==> src/rtl/arcade_input_cond.sv <==
// Input conditioner for the arcade core's control vector.
// Every bit is debounced. Bits selected by COIN_MASK then go through a coin
// FSM that turns each press into one pulse a fixed number of frames long.
// The block also applies the game's coin lockout and counts accepted coins.
module arcade_input_cond #(
    parameter int unsigned      NBITS       = 8,
    parameter logic [NBITS-1:0] COIN_MASK   = NBITS'(8'h04),
    parameter int unsigned      DEB_CYCLES  = 16,
    parameter int unsigned      COIN_FRAMES = 3,
    parameter int unsigned      GAP_FRAMES  = 2
) (
    input  logic             clk_sys,
    input  logic             reset_n,
    input  logic             ce_deb,
    input  logic             vblank,
    input  logic             coin_lockout,
    input  logic [NBITS-1:0] raw_in,
    output logic [NBITS-1:0] cond_out,
    output logic [7:0]       coin_count
);

    typedef enum logic [1:0] {
        StIdle,
        StPulse,
        StWaitRel,
        StGap
    } coin_st_e;

    localparam logic [7:0] DEB_LAST  = 8'(DEB_CYCLES - 1);
    localparam logic [3:0] COIN_LOAD = 4'(COIN_FRAMES);
    localparam logic [3:0] GAP_LOAD  = 4'(GAP_FRAMES);

    logic [NBITS-1:0] stable;
    logic [NBITS-1:0] stable_d;
    logic [7:0]       deb_cnt [NBITS];
    logic             vblank_d;
    logic             vb_edge;

    coin_st_e         coin_st  [NBITS];
    logic [3:0]       coin_cnt [NBITS];

    logic [NBITS-1:0] rise;
    logic [NBITS-1:0] enter;
    logic [7:0]       enter_cnt;

    // One tick per frame, taken at the start of vertical blank.
    assign vb_edge = vblank & ~vblank_d;

    // Per-bit debounce: stable follows raw only after DEB_CYCLES consecutive
    // ce_deb ticks of disagreement; one agreeing tick restarts the count.
    always_ff @(posedge clk_sys or negedge reset_n) begin
        if (!reset_n) begin
            stable   <= '0;
            stable_d <= '0;
            vblank_d <= 1'b0;
            for (int i = 0; i < NBITS; i++) begin
                deb_cnt[i] <= 8'd0;
            end
        end else begin
            stable_d <= stable;
            vblank_d <= vblank;
            if (ce_deb) begin
                for (int i = 0; i < NBITS; i++) begin
                    if (raw_in[i] != stable[i]) begin
                        if (deb_cnt[i] == DEB_LAST) begin
                            stable[i]  <= raw_in[i];
                            deb_cnt[i] <= 8'd0;
                        end else begin
                            deb_cnt[i] <= deb_cnt[i] + 8'd1;
                        end
                    end else begin
                        deb_cnt[i] <= 8'd0;
                    end
                end
            end
        end
    end

    // Coin channels arm only on a fresh stable rising edge; an edge that lands
    // under lockout or outside IDLE is lost, so a held coin never re-fires.
    always_comb begin
        rise      = stable & ~stable_d;
        enter     = '0;
        enter_cnt = 8'd0;
        for (int i = 0; i < NBITS; i++) begin
            enter[i]  = COIN_MASK[i] && (coin_st[i] == StIdle) && rise[i] && !coin_lockout;
            enter_cnt = enter_cnt + 8'(enter[i]);
        end
    end

    // Level bits follow stable one clock later; coin bits run the pulse FSM with
    // the output registered alongside the state so both change on the same edge.
    always_ff @(posedge clk_sys or negedge reset_n) begin
        if (!reset_n) begin
            cond_out <= '0;
            for (int i = 0; i < NBITS; i++) begin
                coin_st[i]  <= StIdle;
                coin_cnt[i] <= 4'd0;
            end
        end else begin
            for (int i = 0; i < NBITS; i++) begin
                if (!COIN_MASK[i]) begin
                    cond_out[i] <= stable[i];
                end else begin
                    unique case (coin_st[i])
                        StIdle: begin
                            if (enter[i]) begin
                                coin_st[i]  <= StPulse;
                                coin_cnt[i] <= COIN_LOAD;
                                cond_out[i] <= 1'b1;
                            end
                        end
                        StPulse: begin
                            // Lockout and stable changes are ignored here so the
                            // pulse length is always COIN_FRAMES.
                            if (vb_edge) begin
                                coin_cnt[i] <= coin_cnt[i] - 4'd1;
                                if (coin_cnt[i] == 4'd1) begin
                                    coin_st[i]  <= StWaitRel;
                                    cond_out[i] <= 1'b0;
                                end
                            end
                        end
                        StWaitRel: begin
                            if (!stable[i]) begin
                                if (GAP_FRAMES == 0) begin
                                    coin_st[i] <= StIdle;
                                end else begin
                                    coin_st[i]  <= StGap;
                                    coin_cnt[i] <= GAP_LOAD;
                                end
                            end
                        end
                        StGap: begin
                            if (vb_edge) begin
                                coin_cnt[i] <= coin_cnt[i] - 4'd1;
                                if (coin_cnt[i] == 4'd1) begin
                                    coin_st[i] <= StIdle;
                                end
                            end
                        end
                        default: begin
                            coin_st[i]  <= StIdle;
                            cond_out[i] <= 1'b0;
                        end
                    endcase
                end
            end
        end
    end

    // Accepted-coin counter; wraps naturally at 8 bits.
    always_ff @(posedge clk_sys or negedge reset_n) begin
        if (!reset_n) begin
            coin_count <= 8'd0;
        end else begin
            coin_count <= coin_count + enter_cnt;
        end
    end

endmodule

==> config.mk <==
export PLATFORM = asap7
export DESIGN_NAME = arcade_input_cond
export DESIGN_NICKNAME = d
export VERILOG_FILES = /design/src/rtl/arcade_input_cond.sv
export SDC_FILE = /design/constraint.sdc
export NUM_CORES = 1
export LEC_CHECK = 0
export ABC_CLOCK_PERIOD_IN_PS = 560
export BUFFER_PORTS_ARGS = -buffer_cell BUFx4_ASAP7_75t_R
export CELL_PAD_IN_SITES_DETAIL_PLACEMENT = 1
export CELL_PAD_IN_SITES_GLOBAL_PLACEMENT = 1
export CORE_ASPECT_RATIO = 0.9
export CORE_MARGIN = 1.2
export CORE_UTILIZATION = 40
export CORNER = BC
export CTS_CLUSTER_SIZE = 16
export DETAILED_ROUTE_END_ITERATION = 8
export GPL_ROUTABILITY_DRIVEN = 0
export PLACE_DENSITY_LB_ADDON = 0.2
export SLEW_MARGIN = 5
export SYNTH_ARGS = -nofsm -noshare
export SYNTH_HDL_FRONTEND = slang
export SYNTH_SLANG_ARGS = --single-unit
==> constraint.sdc <==
# times in ps, capacitances in fF
create_clock -name clk_sys -period 560 [get_ports clk_sys]
set_input_delay 84 -clock clk_sys [delete_from_list [all_inputs] [get_ports clk_sys]]
set_output_delay 84 -clock clk_sys [all_outputs]
set_load 2 [all_outputs]
# --- After elaboration in Yosys (flattened, before gate mapping) ---
# Cells that the tools add are included.
# W data, S select, Z words.
classes:
  div: 0
  n_reduce_logical: 17
  muxes: 31
  shift: 0
  n_lt_le_gt_ge: 0
  eq_ne: 27
  add_sub_neg: 10
  n_mul: 0
  bitwise: 4
op_table:
  columns: ["cell", "count"]
  rows:
  - ["$mux W8", 16]
  - ["$add A8 B1 Y8 const B", 8]
  - ["$eq A8 B4 Y1 const B", 8]
  - ["$reduce_and A3 Y1", 9]
  - ["$mux W2", 6]
  - ["$mux W4", 3]
  - ["$ne A2 B2 Y1 const B", 6]
  - ["$pmux W4 S3", 1]
  - ["$add A8 B1 Y8", 1]
  - ["$ne A1 B1 Y1", 8]
  - ["$pmux W2 S4", 1]
  - ["$reduce_and A6 Y1", 1]
  - ["$eq A2 B2 Y1 const B", 2]
  - ["$eq A4 B1 Y1 const B", 1]
  - ["$reduce_and A4 Y1", 1]
  - ["$sub A4 B1 Y4 const B", 1]
  - ["$and A3 B3 Y3", 1]
  - ["$mux W1", 3]
  - ["$not A3 Y3", 1]
  - ["$eq A2 B1 Y1 const B", 1]
  - ["$logic_and A1 B1 Y1", 2]
  - ["$logic_not A2 Y1", 1]
  - ["$ne A2 B1 Y1 const B", 1]
  - ["$pmux W1 S2", 1]
  - ["other kinds (5)", 5]
word_totals:
  word_cells: 112
  register_bits: 98
  in_bits: 13
  romBits: 0
  output_inout_bits: 16
  latchBits: 0
  mem_bits_rw: 0
  n_memories: 0

# --- Logic depth before layout (Yosys ltp) ---
# Gate-level depths: netlist (run 1).
depth:
  depth_word: 6
  ltp_mapped: 5
  ltp_nobuf: 4

# --- Worst setup path before layout (run 1) ---
# No wires, ideal clock.
synth_path:
  path_type: "input to register"
  from: "input ce_deb"
  to: "register deb_cnt[15] (netlist name)"
  setup_slack_ps: 365.3
  t_required_ps: 545.3
  setup_time_ps: 14.7
  cell_stages: 5
  t_arrival_ps: 180.1
  n_path_buf: 1
  path_cell_list: "INVx3 -> BUFx2 -> OR4x1 -> XOR2x2 -> AND2x2"
synth_lines:
  columns: ["item", "line_no", "rtl"]
  rows:
  - ["start: declaration", "14", "input logic ce_deb,"]
  - ["end signal: indexed assignment", "69", "deb_cnt[i] <= deb_cnt[i] + 8'd1;"]
  - ["end: declaration", "35", "logic [7:0] deb_cnt [NBITS];"]

==> results of run 1 <==
[where the power goes]
group	internal [mW]	switching [mW]	leakage [nW]
clock	0.0818	0.0877	1.63
combinational	0.0660	0.0694	25.9
sequential	0.226	0.0488	10.4
[per-stage QoR]
step / std cells / worst slack (ps) / area (um^2) / power, mW
2_1_floorplan: 581 / 365.3 / 77.00 / 0.3956
3_3_place_gp: 679 / 265.1 / 80.79 / 0.4125
3_5_place_dp: 679 / 266.9 / 80.79 / 0.4159
4_1_cts: 695 / 318.3 / 82.77 / 0.5849
5_1_grt: 695 / 310.1 / 82.77 / 0.6035
6_report: 695 / 309.5 / 82.77 / 0.5794
[critical path: cells and delay by family]
family	cells	cell delay, ps
buf+inv	2	94
simple gates	2	62
xor+xnor	1	27
[final cells by class]
class	instances	area share (%)
inverters	62	3.312
flip-flops and latches	96	43.97
repair buffers	28	3.453
clock buffers	13	2.096
clock inverters	3	0.2995
tie cells	96	5.073
multi-input cells	305	38.56
well taps	92	3.241
[layer usage]
layer,share of wire [%],wire length [um]
M3,50,609
M7,0,0
M6,0,0
M4,5.1,62
M2,43,522
M5,2.2,27
[cells by family after synthesis]
| group | after synthesis | synth area share (%) |
|---|---|---|
| flops | 96 | 49.96 |
| compound gates | 94 | 13.95 |
| other cells | 1 | 0.06005 |
| buf+inv | 84 | 6.165 |
| simple gates | 185 | 24.06 |
| xor+xnor | 26 | 5.805 |
[state kept, by name (all words and copies together), names as in the netlist]
| register | flops |
|---|---|
| deb_cnt | 64 |
| coin_count | 8 |
| stable | 8 |
| cond_out | 6 |
| coin_cnt | 4 |
| stable_d | 3 |
| coin_st | 2 |
| vblank_d | 1 |
[worst paths after layout]
| kind | startpoint | endpoint | slack [ps] | depth (start not counted) |
|---|---|---|---|---|
| max | ce_deb | deb_cnt[63]$_DFFE_PN0P_ | 309 | 5 |
| min | stable[6]$_DFFE_PN0P_ | cond_out[6]$_DFF_PN0_ | 39 | 1 |
| max reg2reg | deb_cnt[40]$_DFFE_PN0P_ | deb_cnt[47]$_DFFE_PN0P_ | 362 | 4 |
| min reg2reg | stable[6]$_DFFE_PN0P_ | cond_out[6]$_DFF_PN0_ | 39 | 1 |
| max in group asynchronous | reset_n | cond_out[6]$_DFF_PN0_ | 444 | 1 |
| min in group asynchronous | reset_n | deb_cnt[21]$_DFFE_PN0P_ | 57 | 1 |
[synthesized netlist by cell type, types with 2 or more instances]
library cell,instances,share of area [%]
AO21x1,29,3.5
XNOR2x1,4,0.96
AOI211x1,3,0.72
AND2x2,16,1.9
OR2x2,7,0.84
INVx1,61,3.7
AND5x1,3,0.48
OR3x1,21,2.5
OR5x1,10,1.6
XOR2x2,12,2.6
NAND3x1,4,0.88
XNOR2x2,10,2.2
BUFx3,2,0.24
AO32x1,7,1.1
OA21x2,16,2.2
AND3x1,33,4.0
OAI21x1,23,3.7
AND4x1,8,1.1
AOI21x1,8,1.3
AO22x1,3,0.54
BUFx2,18,1.8
DFFASRHQNx1,96,50
OA211x2,3,0.48
NOR2x1,13,1.6
OR4x1,31,4.3
NAND2x1,37,4.4
==> results.toml, run 1 <==
[detailed_routing]
antenna_left = 0
dr.pass1.iters = 4
drt-total-wl_um = 1222
vias_per_cell = 6.755
dr.first_iter.drc_count = 92
via_count = 4695
drcViolationCount = 0
wl_per_cell_um = 1.758

[yosys]
syn_area_um2 = 72.84
ys_dominant_reg_cell = "DFFASRHQNx1"
ys_seq_elements = 96
netlist_instances = 486
yosysSeqAreaShare_pct = 49.96
synth.distinct_cells = 34
syn_area_per_cell_um2 = 0.1499
synth_warnings = 1
synthArstFlopShare_pct = 100.0

[die]
die_area_um2 = 252.7
start_util_pct = 41.45
ioPinCount = 29
num_rows = 46
die_h_um = 15.20
core_area_um2 = 175.7
die_x_um = 16.62

[global_route]
use_m2_pct = 14.27
grt_util_m3_pct = 12.47
grt_pass1_wl_um = 2127
grt_pass1_vias = 4645
grt_start_max_net_pins = 97
grt_overflow = 0
use_m4_pct = 1.770
grt_usage_pct = 6.225
busiest_layer = "M2"

[place]
io_buffer_count = 28
dp_hpwl_um = 835.4

[clocking]
postCtsSetupBuffers = 0
cts_hold_buf = 0
worstSkewPairLatency_ps = 49
cts-resized-gates = 0
clkSinkCount = 96
path_clk_slew_ps = 21
root_buffer = "BUFx4"
cts_tree = "done"
cts_buffers = 9
cts_buffer_depth = 2
h-tree-depth = 3

[final_layout]
fin_util_pct = 47.10
ff_latch_area_um2 = 36.39
multiInputGateArea_um2 = 31.92
layout-drive-gt1-share_pct = 18.24
fillCellCount = 1087
insertedDiodeCount = 0
synthToLayoutAreaGrowth_pct = 13.63
layout_common_cells = "96 x DFFASRHQNx1, 96 x TIEHIx1, 61 x INVx1, 37 x NAND2x1, 37 x BUFx4"
finish.net_count = 611

[power_and_ir_drop]
p_per_area_nw_per_um2 = 7000
ir_worst_vdd_uv = 1796
p_leak_nw = 37.94

[min_path]
hold_path_class = "register to register"

[setup_path]
critPathSlowestCell = "INVx3"
crit_chain = "BUFx4 > INVx3 > OR5x1 > XOR2x2 > AND2x2"
cp-start-kind = "input pin"
cp_max_fo = 64
path_class = "input pin to register"
cpPeakStageDelay_ps = 60
cp-end-kind = "register"
critPathRequiredTime_ps = 595
cp_data_arrival_time_ps = 286

[run_status]
status = "finished clean"

[sta]
hold_ws_ps = 38.51
setup_viol = 0
slew_headroom_pct = 34.16
layout_min_cycle_time_ps = 250.5
clock_skew_ps = 3.492
period_share_pct = 44.74
fmax_mhz = 3991
setup_tns_ps = 0
maxSlewViolCount = 0
tightestPinTransition_ps = 210.7
rsz0062_at_grt = "no"
hold_viol_final = 0

[job]
max_cap_viol_count = 0
No activity file was read; power rests on OpenSTA's default activity.
==> inputs of run 2 (changes only) <==
--- a/config.mk
+++ b/config.mk
@@ -5,7 +5,8 @@
 export SDC_FILE = /design/constraint.sdc
 export NUM_CORES = 1
 export LEC_CHECK = 0
-export ABC_CLOCK_PERIOD_IN_PS = 560
+export ABC_AREA = 1
+export ABC_CLOCK_PERIOD_IN_PS = 260
 export BUFFER_PORTS_ARGS = -buffer_cell BUFx4_ASAP7_75t_R
 export CELL_PAD_IN_SITES_DETAIL_PLACEMENT = 1
 export CELL_PAD_IN_SITES_GLOBAL_PLACEMENT = 1
==> constraint.sdc (replaced) <==
# times in ps, capacitances in fF
create_clock -name clk_sys -period 260 [get_ports clk_sys]
set_input_delay 39 -clock clk_sys [delete_from_list [all_inputs] [get_ports clk_sys]]
set_output_delay 39 -clock clk_sys [all_outputs]
set_load 2 [all_outputs]
==> results.toml, run 2 <==
[clocking]
postCtsSetupBuffers = 0
h-tree-depth = 3
cts_buffers = 9
clkSinkCount = 96
worstSkewPairLatency_ps = 49
path_clk_slew_ps = 21
cts_tree = "done"
root_buffer = "BUFx4"
cts-resized-gates = 0
cts_buffer_depth = 2

[sta]
setup_tns_ps = 0
rsz0062_at_grt = "no"
tightestPinTransition_ps = 168.6
maxSlewViolCount = 0
period_share_pct = 68.37
setup_slack_ps = 82.23
slew_headroom_pct = 47.32
clock_skew_ps = 3.821
setup_viol = 0
fmax_mhz = 5625
hold_viol_final = 0
layout_min_cycle_time_ps = 177.8

[yosys]
syn_area_um2 = 77.67
synth_warnings = 1
syn_area_per_cell_um2 = 0.1436
ys_top_cells_by_count = "97 x INVx1, 96 x DFFASRHQNx1, 76 x NOR2x1"
synth.distinct_cells = 34
ys_seq_elements = 96
yosysSeqAreaShare_pct = 46.86
synthTopCellsByArea = "DFFASRHQNx1 47%, NOR2x1 8.6%, NAND2x1 6.8%"
synth_top_area_share_pct = 46.86
netlist_instances = 541
synth_top_area_cell = "DFFASRHQNx1"
ys_dominant_reg_cell = "DFFASRHQNx1"
synthArstFlopShare_pct = 100.0
yosysMostFrequentCell = "INVx1"

[place]
place_inst = 755
dp_worst_setup_slack_ps = 29.55
dp_hpwl_um = 946.7
io_buffer_count = 28
placed_area_um2 = 87.10

[setup_path]
cpPeakStageDelay_ps = 49
crit_chain = "BUFx4 > INVx2 > NOR2x1 > INVx1 > AND3x1 > AO21x1"
cp_max_fo = 24
path_delay_family = "buffers and inverters"
timing.critical_path.buf_inv = 3
cp-start-kind = "input pin"
cp_data_arrival_time_ps = 213
path_class = "input pin to register"
critPathRequiredTime_ps = 295
cp-end-kind = "register"
critPathSlowestCell = "INVx2"

[power_and_ir_drop]
swShare_pct = 38.48
ir_worst_vdd_uv = 4097
p_leak_nw = 43.62
total_power_mw = 1.472
pwr-share-clk_pct = 20.3
switchingPower_mw = 0.5666
seqPwrFrac_pct = 44.8
p_per_area_nw_per_um2 = 16600
p_comb_share_pct = 34.9
p_int_mw = 0.9058

[detailed_routing]
vias_per_cell = 6.023
drcViolationCount = 0
via_count = 4650
dr.first_iter.drc_count = 99
wl_per_cell_um = 1.628
dr.pass1.iters = 4
drt-total-wl_um = 1257
antenna_left = 0

[final_layout]
ff_latch_area_um2 = 36.39
multiInputGateArea_um2 = 35.65
synthToLayoutAreaGrowth_pct = 14.21
finish.net_count = 685
top_regs = "deb_cnt (64), coin_count (8), stable (8)"
fin_cells = 772
layout_common_cells = "97 x INVx1, 96 x DFFASRHQNx1, 96 x TIEHIx1, 76 x NOR2x1, 60 x NAND2x1"
largest_register = "deb_cnt"
fillCellCount = 1249
final_common_cell = "INVx1"
stdcell_area_um2 = 88.70
largest_register_ffs = 64
layout-drive-gt1-share_pct = 18.64
insertedDiodeCount = 0

[die]
core_area_um2 = 189.7
die_area_um2 = 266.9
start_util_pct = 40.95
die_h_um = 15.62
num_rows = 48
die_x_um = 17.09
ioPinCount = 29

[global_route]
grt_start_max_net_pins = 62
grt_usage_pct = 6.225
grt_pass1_wl_um = 2191
grt_util_m3_pct = 14.01
use_m2_pct = 12.79
grt_overflow = 0
grt_pass1_vias = 4835
use_m4_pct = 1.667
busiest_layer = "M3"

[min_path]
hold_path_class = "input pin to register"

[run_status]
status = "finished clean"

[job]
max_cap_viol_count = 0
-- run 2: through the flow --
step / hold WS, ps / util, %
3_3_place_gp: 39.97 / 45.93
3_5_place_dp: 38.83 / 45.93
5_1_grt: 0.8198 / 46.77
4_1_cts: 2.666 / 46.73
2_1_floorplan: 22.10 / -
6_report: 3.493 / 46.77
-- run 2: worst register-to-register path: cells and delay by family, from the launching register on --
family	cells	stage delay, ps
buffers and inverters	1	15
AO/OA/AOI/OAI	1	7
flip-flops	1	58
AND/OR/NAND/NOR	5	81
-- run 2: cell families after synthesis --
logic type      count (synthesis)  synth area share [%]
compound gates                 84                 12.71
xor+xnor                       20                 4.130
buf+inv                       109                 7.190
flops                          96                 46.86
other cells                     1               0.05632
simple gates                  231                 29.06
-- run 2: path summary, 6_finish.rpt --
kind                       cells after the start                       end  slack [ps]                    start
max                                            6    deb_cnt[4]$_DFFE_PN0P_          82                   ce_deb
min                                            2        vblank_d$_DFF_PN0_           3                   vblank
max reg2reg                                    7  coin_cnt[20]$_DFFE_PN0P_          86  coin_st[10]$_DFFE_PN0P_
min reg2reg                                    1     cond_out[4]$_DFF_PN0_          39    stable[4]$_DFFE_PN0P_
max in group asynchronous                      3   deb_cnt[16]$_DFFE_PN0P_         164                  reset_n
min in group asynchronous                      2   coin_count[4]$_DFF_PN0_           9                  reset_n
-- run 2: power by group through the flow --
stage	registers, mW	logic [mW]	clock network, mW
floorplan	0.661	0.448	0
global placement	0.671	0.507	0
detailed placement	0.673	0.515	0
CTS	0.661	0.518	0.308
global route	0.668	0.542	0.323
finish	0.660	0.514	0.299
-- run 2: area by class of cell --
type,count,share of cell area [%]
clock buffer,12,1.397
clock inverter,3,0.2465
inverter,101,5.441
multi-input combinational,335,40.19
sequential,96,41.03
tap,96,3.156
tie,96,4.734
timing repair buffer,33,3.813
-- run 2: routing by layer --
metal / routed length (um) / up-vias
M7: 0 / -
M6: 0 / 0
M5: 29 / 0
M4: 49 / 30
M3: 696 / 106
M2: 481 / 2654
M1: - / 1860
-- run 2: repair_timing --
| action | 4_1_cts | 5_1_grt |
|---|---|---|
| endpoints found under the setup margin | 0 | 0 |
| endpoints found under the hold margin | 1 | 1 |
| hold buffers | 1 | 1 |
==> inputs of run 3 (changes only) <==
--- a/config.mk
+++ b/config.mk
@@ -6,7 +6,7 @@
 export NUM_CORES = 1
 export LEC_CHECK = 0
 export ABC_AREA = 1
-export ABC_CLOCK_PERIOD_IN_PS = 260
+export ABC_CLOCK_PERIOD_IN_PS = 160
 export BUFFER_PORTS_ARGS = -buffer_cell BUFx4_ASAP7_75t_R
 export CELL_PAD_IN_SITES_DETAIL_PLACEMENT = 1
 export CELL_PAD_IN_SITES_GLOBAL_PLACEMENT = 1
==> constraint.sdc (replaced) <==
# times in ps, capacitances in fF
create_clock -name clk_sys -period 160 [get_ports clk_sys]
set_input_delay 24 -clock clk_sys [delete_from_list [all_inputs] [get_ports clk_sys]]
set_output_delay 24 -clock clk_sys [all_outputs]
set_load 2 [all_outputs]
==> results.toml, run 3 (same netlist as run 2, synthesis figures left out) <==
[run_status]
status = "complete, but fails checks"
violations = "setup timing"

[detailed_routing]
vias_per_cell = 5.957
dr.first_iter.drc_count = 54
drt-total-wl_um = 1326
antenna_left = 0
via_count = 5016
wl_per_cell_um = 1.575
drcViolationCount = 0
dr.pass1.iters = 4

[die]
start_util_pct = 40.95
die_area_um2 = 266.9
core_area_um2 = 189.7
ioPinCount = 29
die_h_um = 15.62
num_rows = 48
die_x_um = 17.09

[sta]
tightestPinTransition_ps = 92.39
period_share_pct = 100.3
layout_min_cycle_time_ps = 160.5
rsz0062_at_grt = "yes"
clock_skew_ps = 4.050
setup_slack_ps = -0.5371
maxSlewViolCount = 0
hold_ws_ps = 3.330
hold_viol_final = 0
fmax_mhz = 6229
setup_viol = 4
slew_headroom_pct = 71.13

[place]
dp_hpwl_um = 990.3
io_buffer_count = 28
dp_worst_setup_slack_ps = -4.462
place_inst = 796

[setup_path]
cp_data_arrival_time_ps = 198
critPathRequiredTime_ps = 198
r2r_slack_ps = -0.5
cp-start-kind = "register"
cp_max_fo = 7
path_class = "register to register"
cp-end-kind = "register"

[clocking]
cts_buffer_depth = 2
path_clk_slew_ps = 22
h-tree-depth = 3
root_buffer = "BUFx4"
worstSkewPairLatency_ps = 50
clkSinkCount = 96
cts_buffers = 9
cts_tree = "done"

[min_path]
hold_path_class = "input pin to register"

[global_route]
grt_pass1_wl_um = 2238
grt_pass1_vias = 4963
grt_usage_pct = 6.338
grt_start_max_net_pins = 28
grt_overflow = 0

[power_and_ir_drop]
swShare_pct = 35.81
p_comb_share_pct = 39.1
pwr-share-clk_pct = 21.9
p_leak_nw = 51.01
total_power_mw = 2.682
ir_worst_vdd_uv = 6855
seqPwrFrac_pct = 39.0
p_int_mw = 1.722
switchingPower_mw = 0.9603
p_per_area_nw_per_um2 = 27960

[final_layout]
largest_register = "deb_cnt"
fillCellCount = 1300
top_regs = "deb_cnt (64), coin_count (8), stable (8)"
layout-drive-gt1-share_pct = 27.61
layout_common_cells = "96 x DFFASRHQNx1, 96 x TIEHIx1, 92 x INVx1, 72 x NOR2x1, 60 x NAND2x1"
insertedDiodeCount = 0
largest_register_ffs = 64
finish.net_count = 754
synthToLayoutAreaGrowth_pct = 23.52
fin_cells = 842

[job]
max_cap_viol_count = 0
-- run 3: final cells by class --
| cell class | instances | area (um^2) | share of cell area, % |
|---|---|---|---|
| tie cells | 96 | 4.199 | 4.377 |
| multi-input cells | 335 | 36.13 | 37.66 |
| repair buffers | 102 | 9.564 | 9.970 |
| inverters | 101 | 4.899 | 5.106 |
| well taps | 96 | 2.799 | 2.918 |
| flip-flops and latches | 96 | 36.39 | 37.93 |
| clock inverters | 1 | 0.07290 | 0.07599 |
| clock buffers | 15 | 1.881 | 1.960 |
-- run 3: worst paths after layout --
kind	startpoint	endpoint	cells past startpoint
max in group asynchronous	reset_n	cond_out[5]$_DFF_PN0_	3
min in group asynchronous	reset_n	deb_cnt[3]$_DFFE_PN0P_	3
min reg2reg	stable[1]$_DFFE_PN0P_	stable_d[1]$_DFF_PN0_	1
max reg2reg	stable[2]$_DFFE_PN0P_	stable[2]$_DFFE_PN0P_	5
max	stable[2]$_DFFE_PN0P_	stable[2]$_DFFE_PN0P_	5
min	raw_in[7]	stable[7]$_DFFE_PN0P_	4
-- run 3: power by group through the flow --
stage	clock network, mW	registers (mW)	logic (mW)
floorplan	0	1.08	0.731
finish	0.587	1.05	1.05
global placement	0	1.07	0.968
detailed placement	0	1.08	0.980
CTS	0.602	1.05	1.01
global route	0.627	1.06	1.10
-- run 3: critical path, cell delays in order, from the launching register on --
cell and delay [ps]:
DFFASRHQNx1 56, BUFx3 21, XOR2x2 28, NOR2x2 15, AO21x1 19, NAND2x1 8
-- run 3: repair_timing --
action,in CTS,in global routing
endpoints found under the setup margin,10,21
resized for setup,4,7
hold buffers,12,1
hold endpoints to repair,35,1
pin swaps,8,6
setup buffers,5,12
-- run 3: metrics by stage --
stage / TNS, ps / util, % / cell area (um^2)
final: -0.8859 / 50.58 / 95.94
after global routing: -32.81 / 50.58 / 95.94
after CTS: -6.850 / 49.85 / 94.54
after detailed placement: -15.31 / 48.07 / 91.17
after global placement: -4.507 / 48.07 / 91.17
after floorplan: 0 / - / 82.01
-- run 3: layer usage --
metal  up-vias  global-route usage [%]  routed length [um]
M7           -                       0                   0
M6           0                       0                   0
M5           0                   1.822                  27
M4          24                   1.801                  57
M3         114                   13.34                 696
M2        2880                   13.85                 545
M1        1998                       -                   -
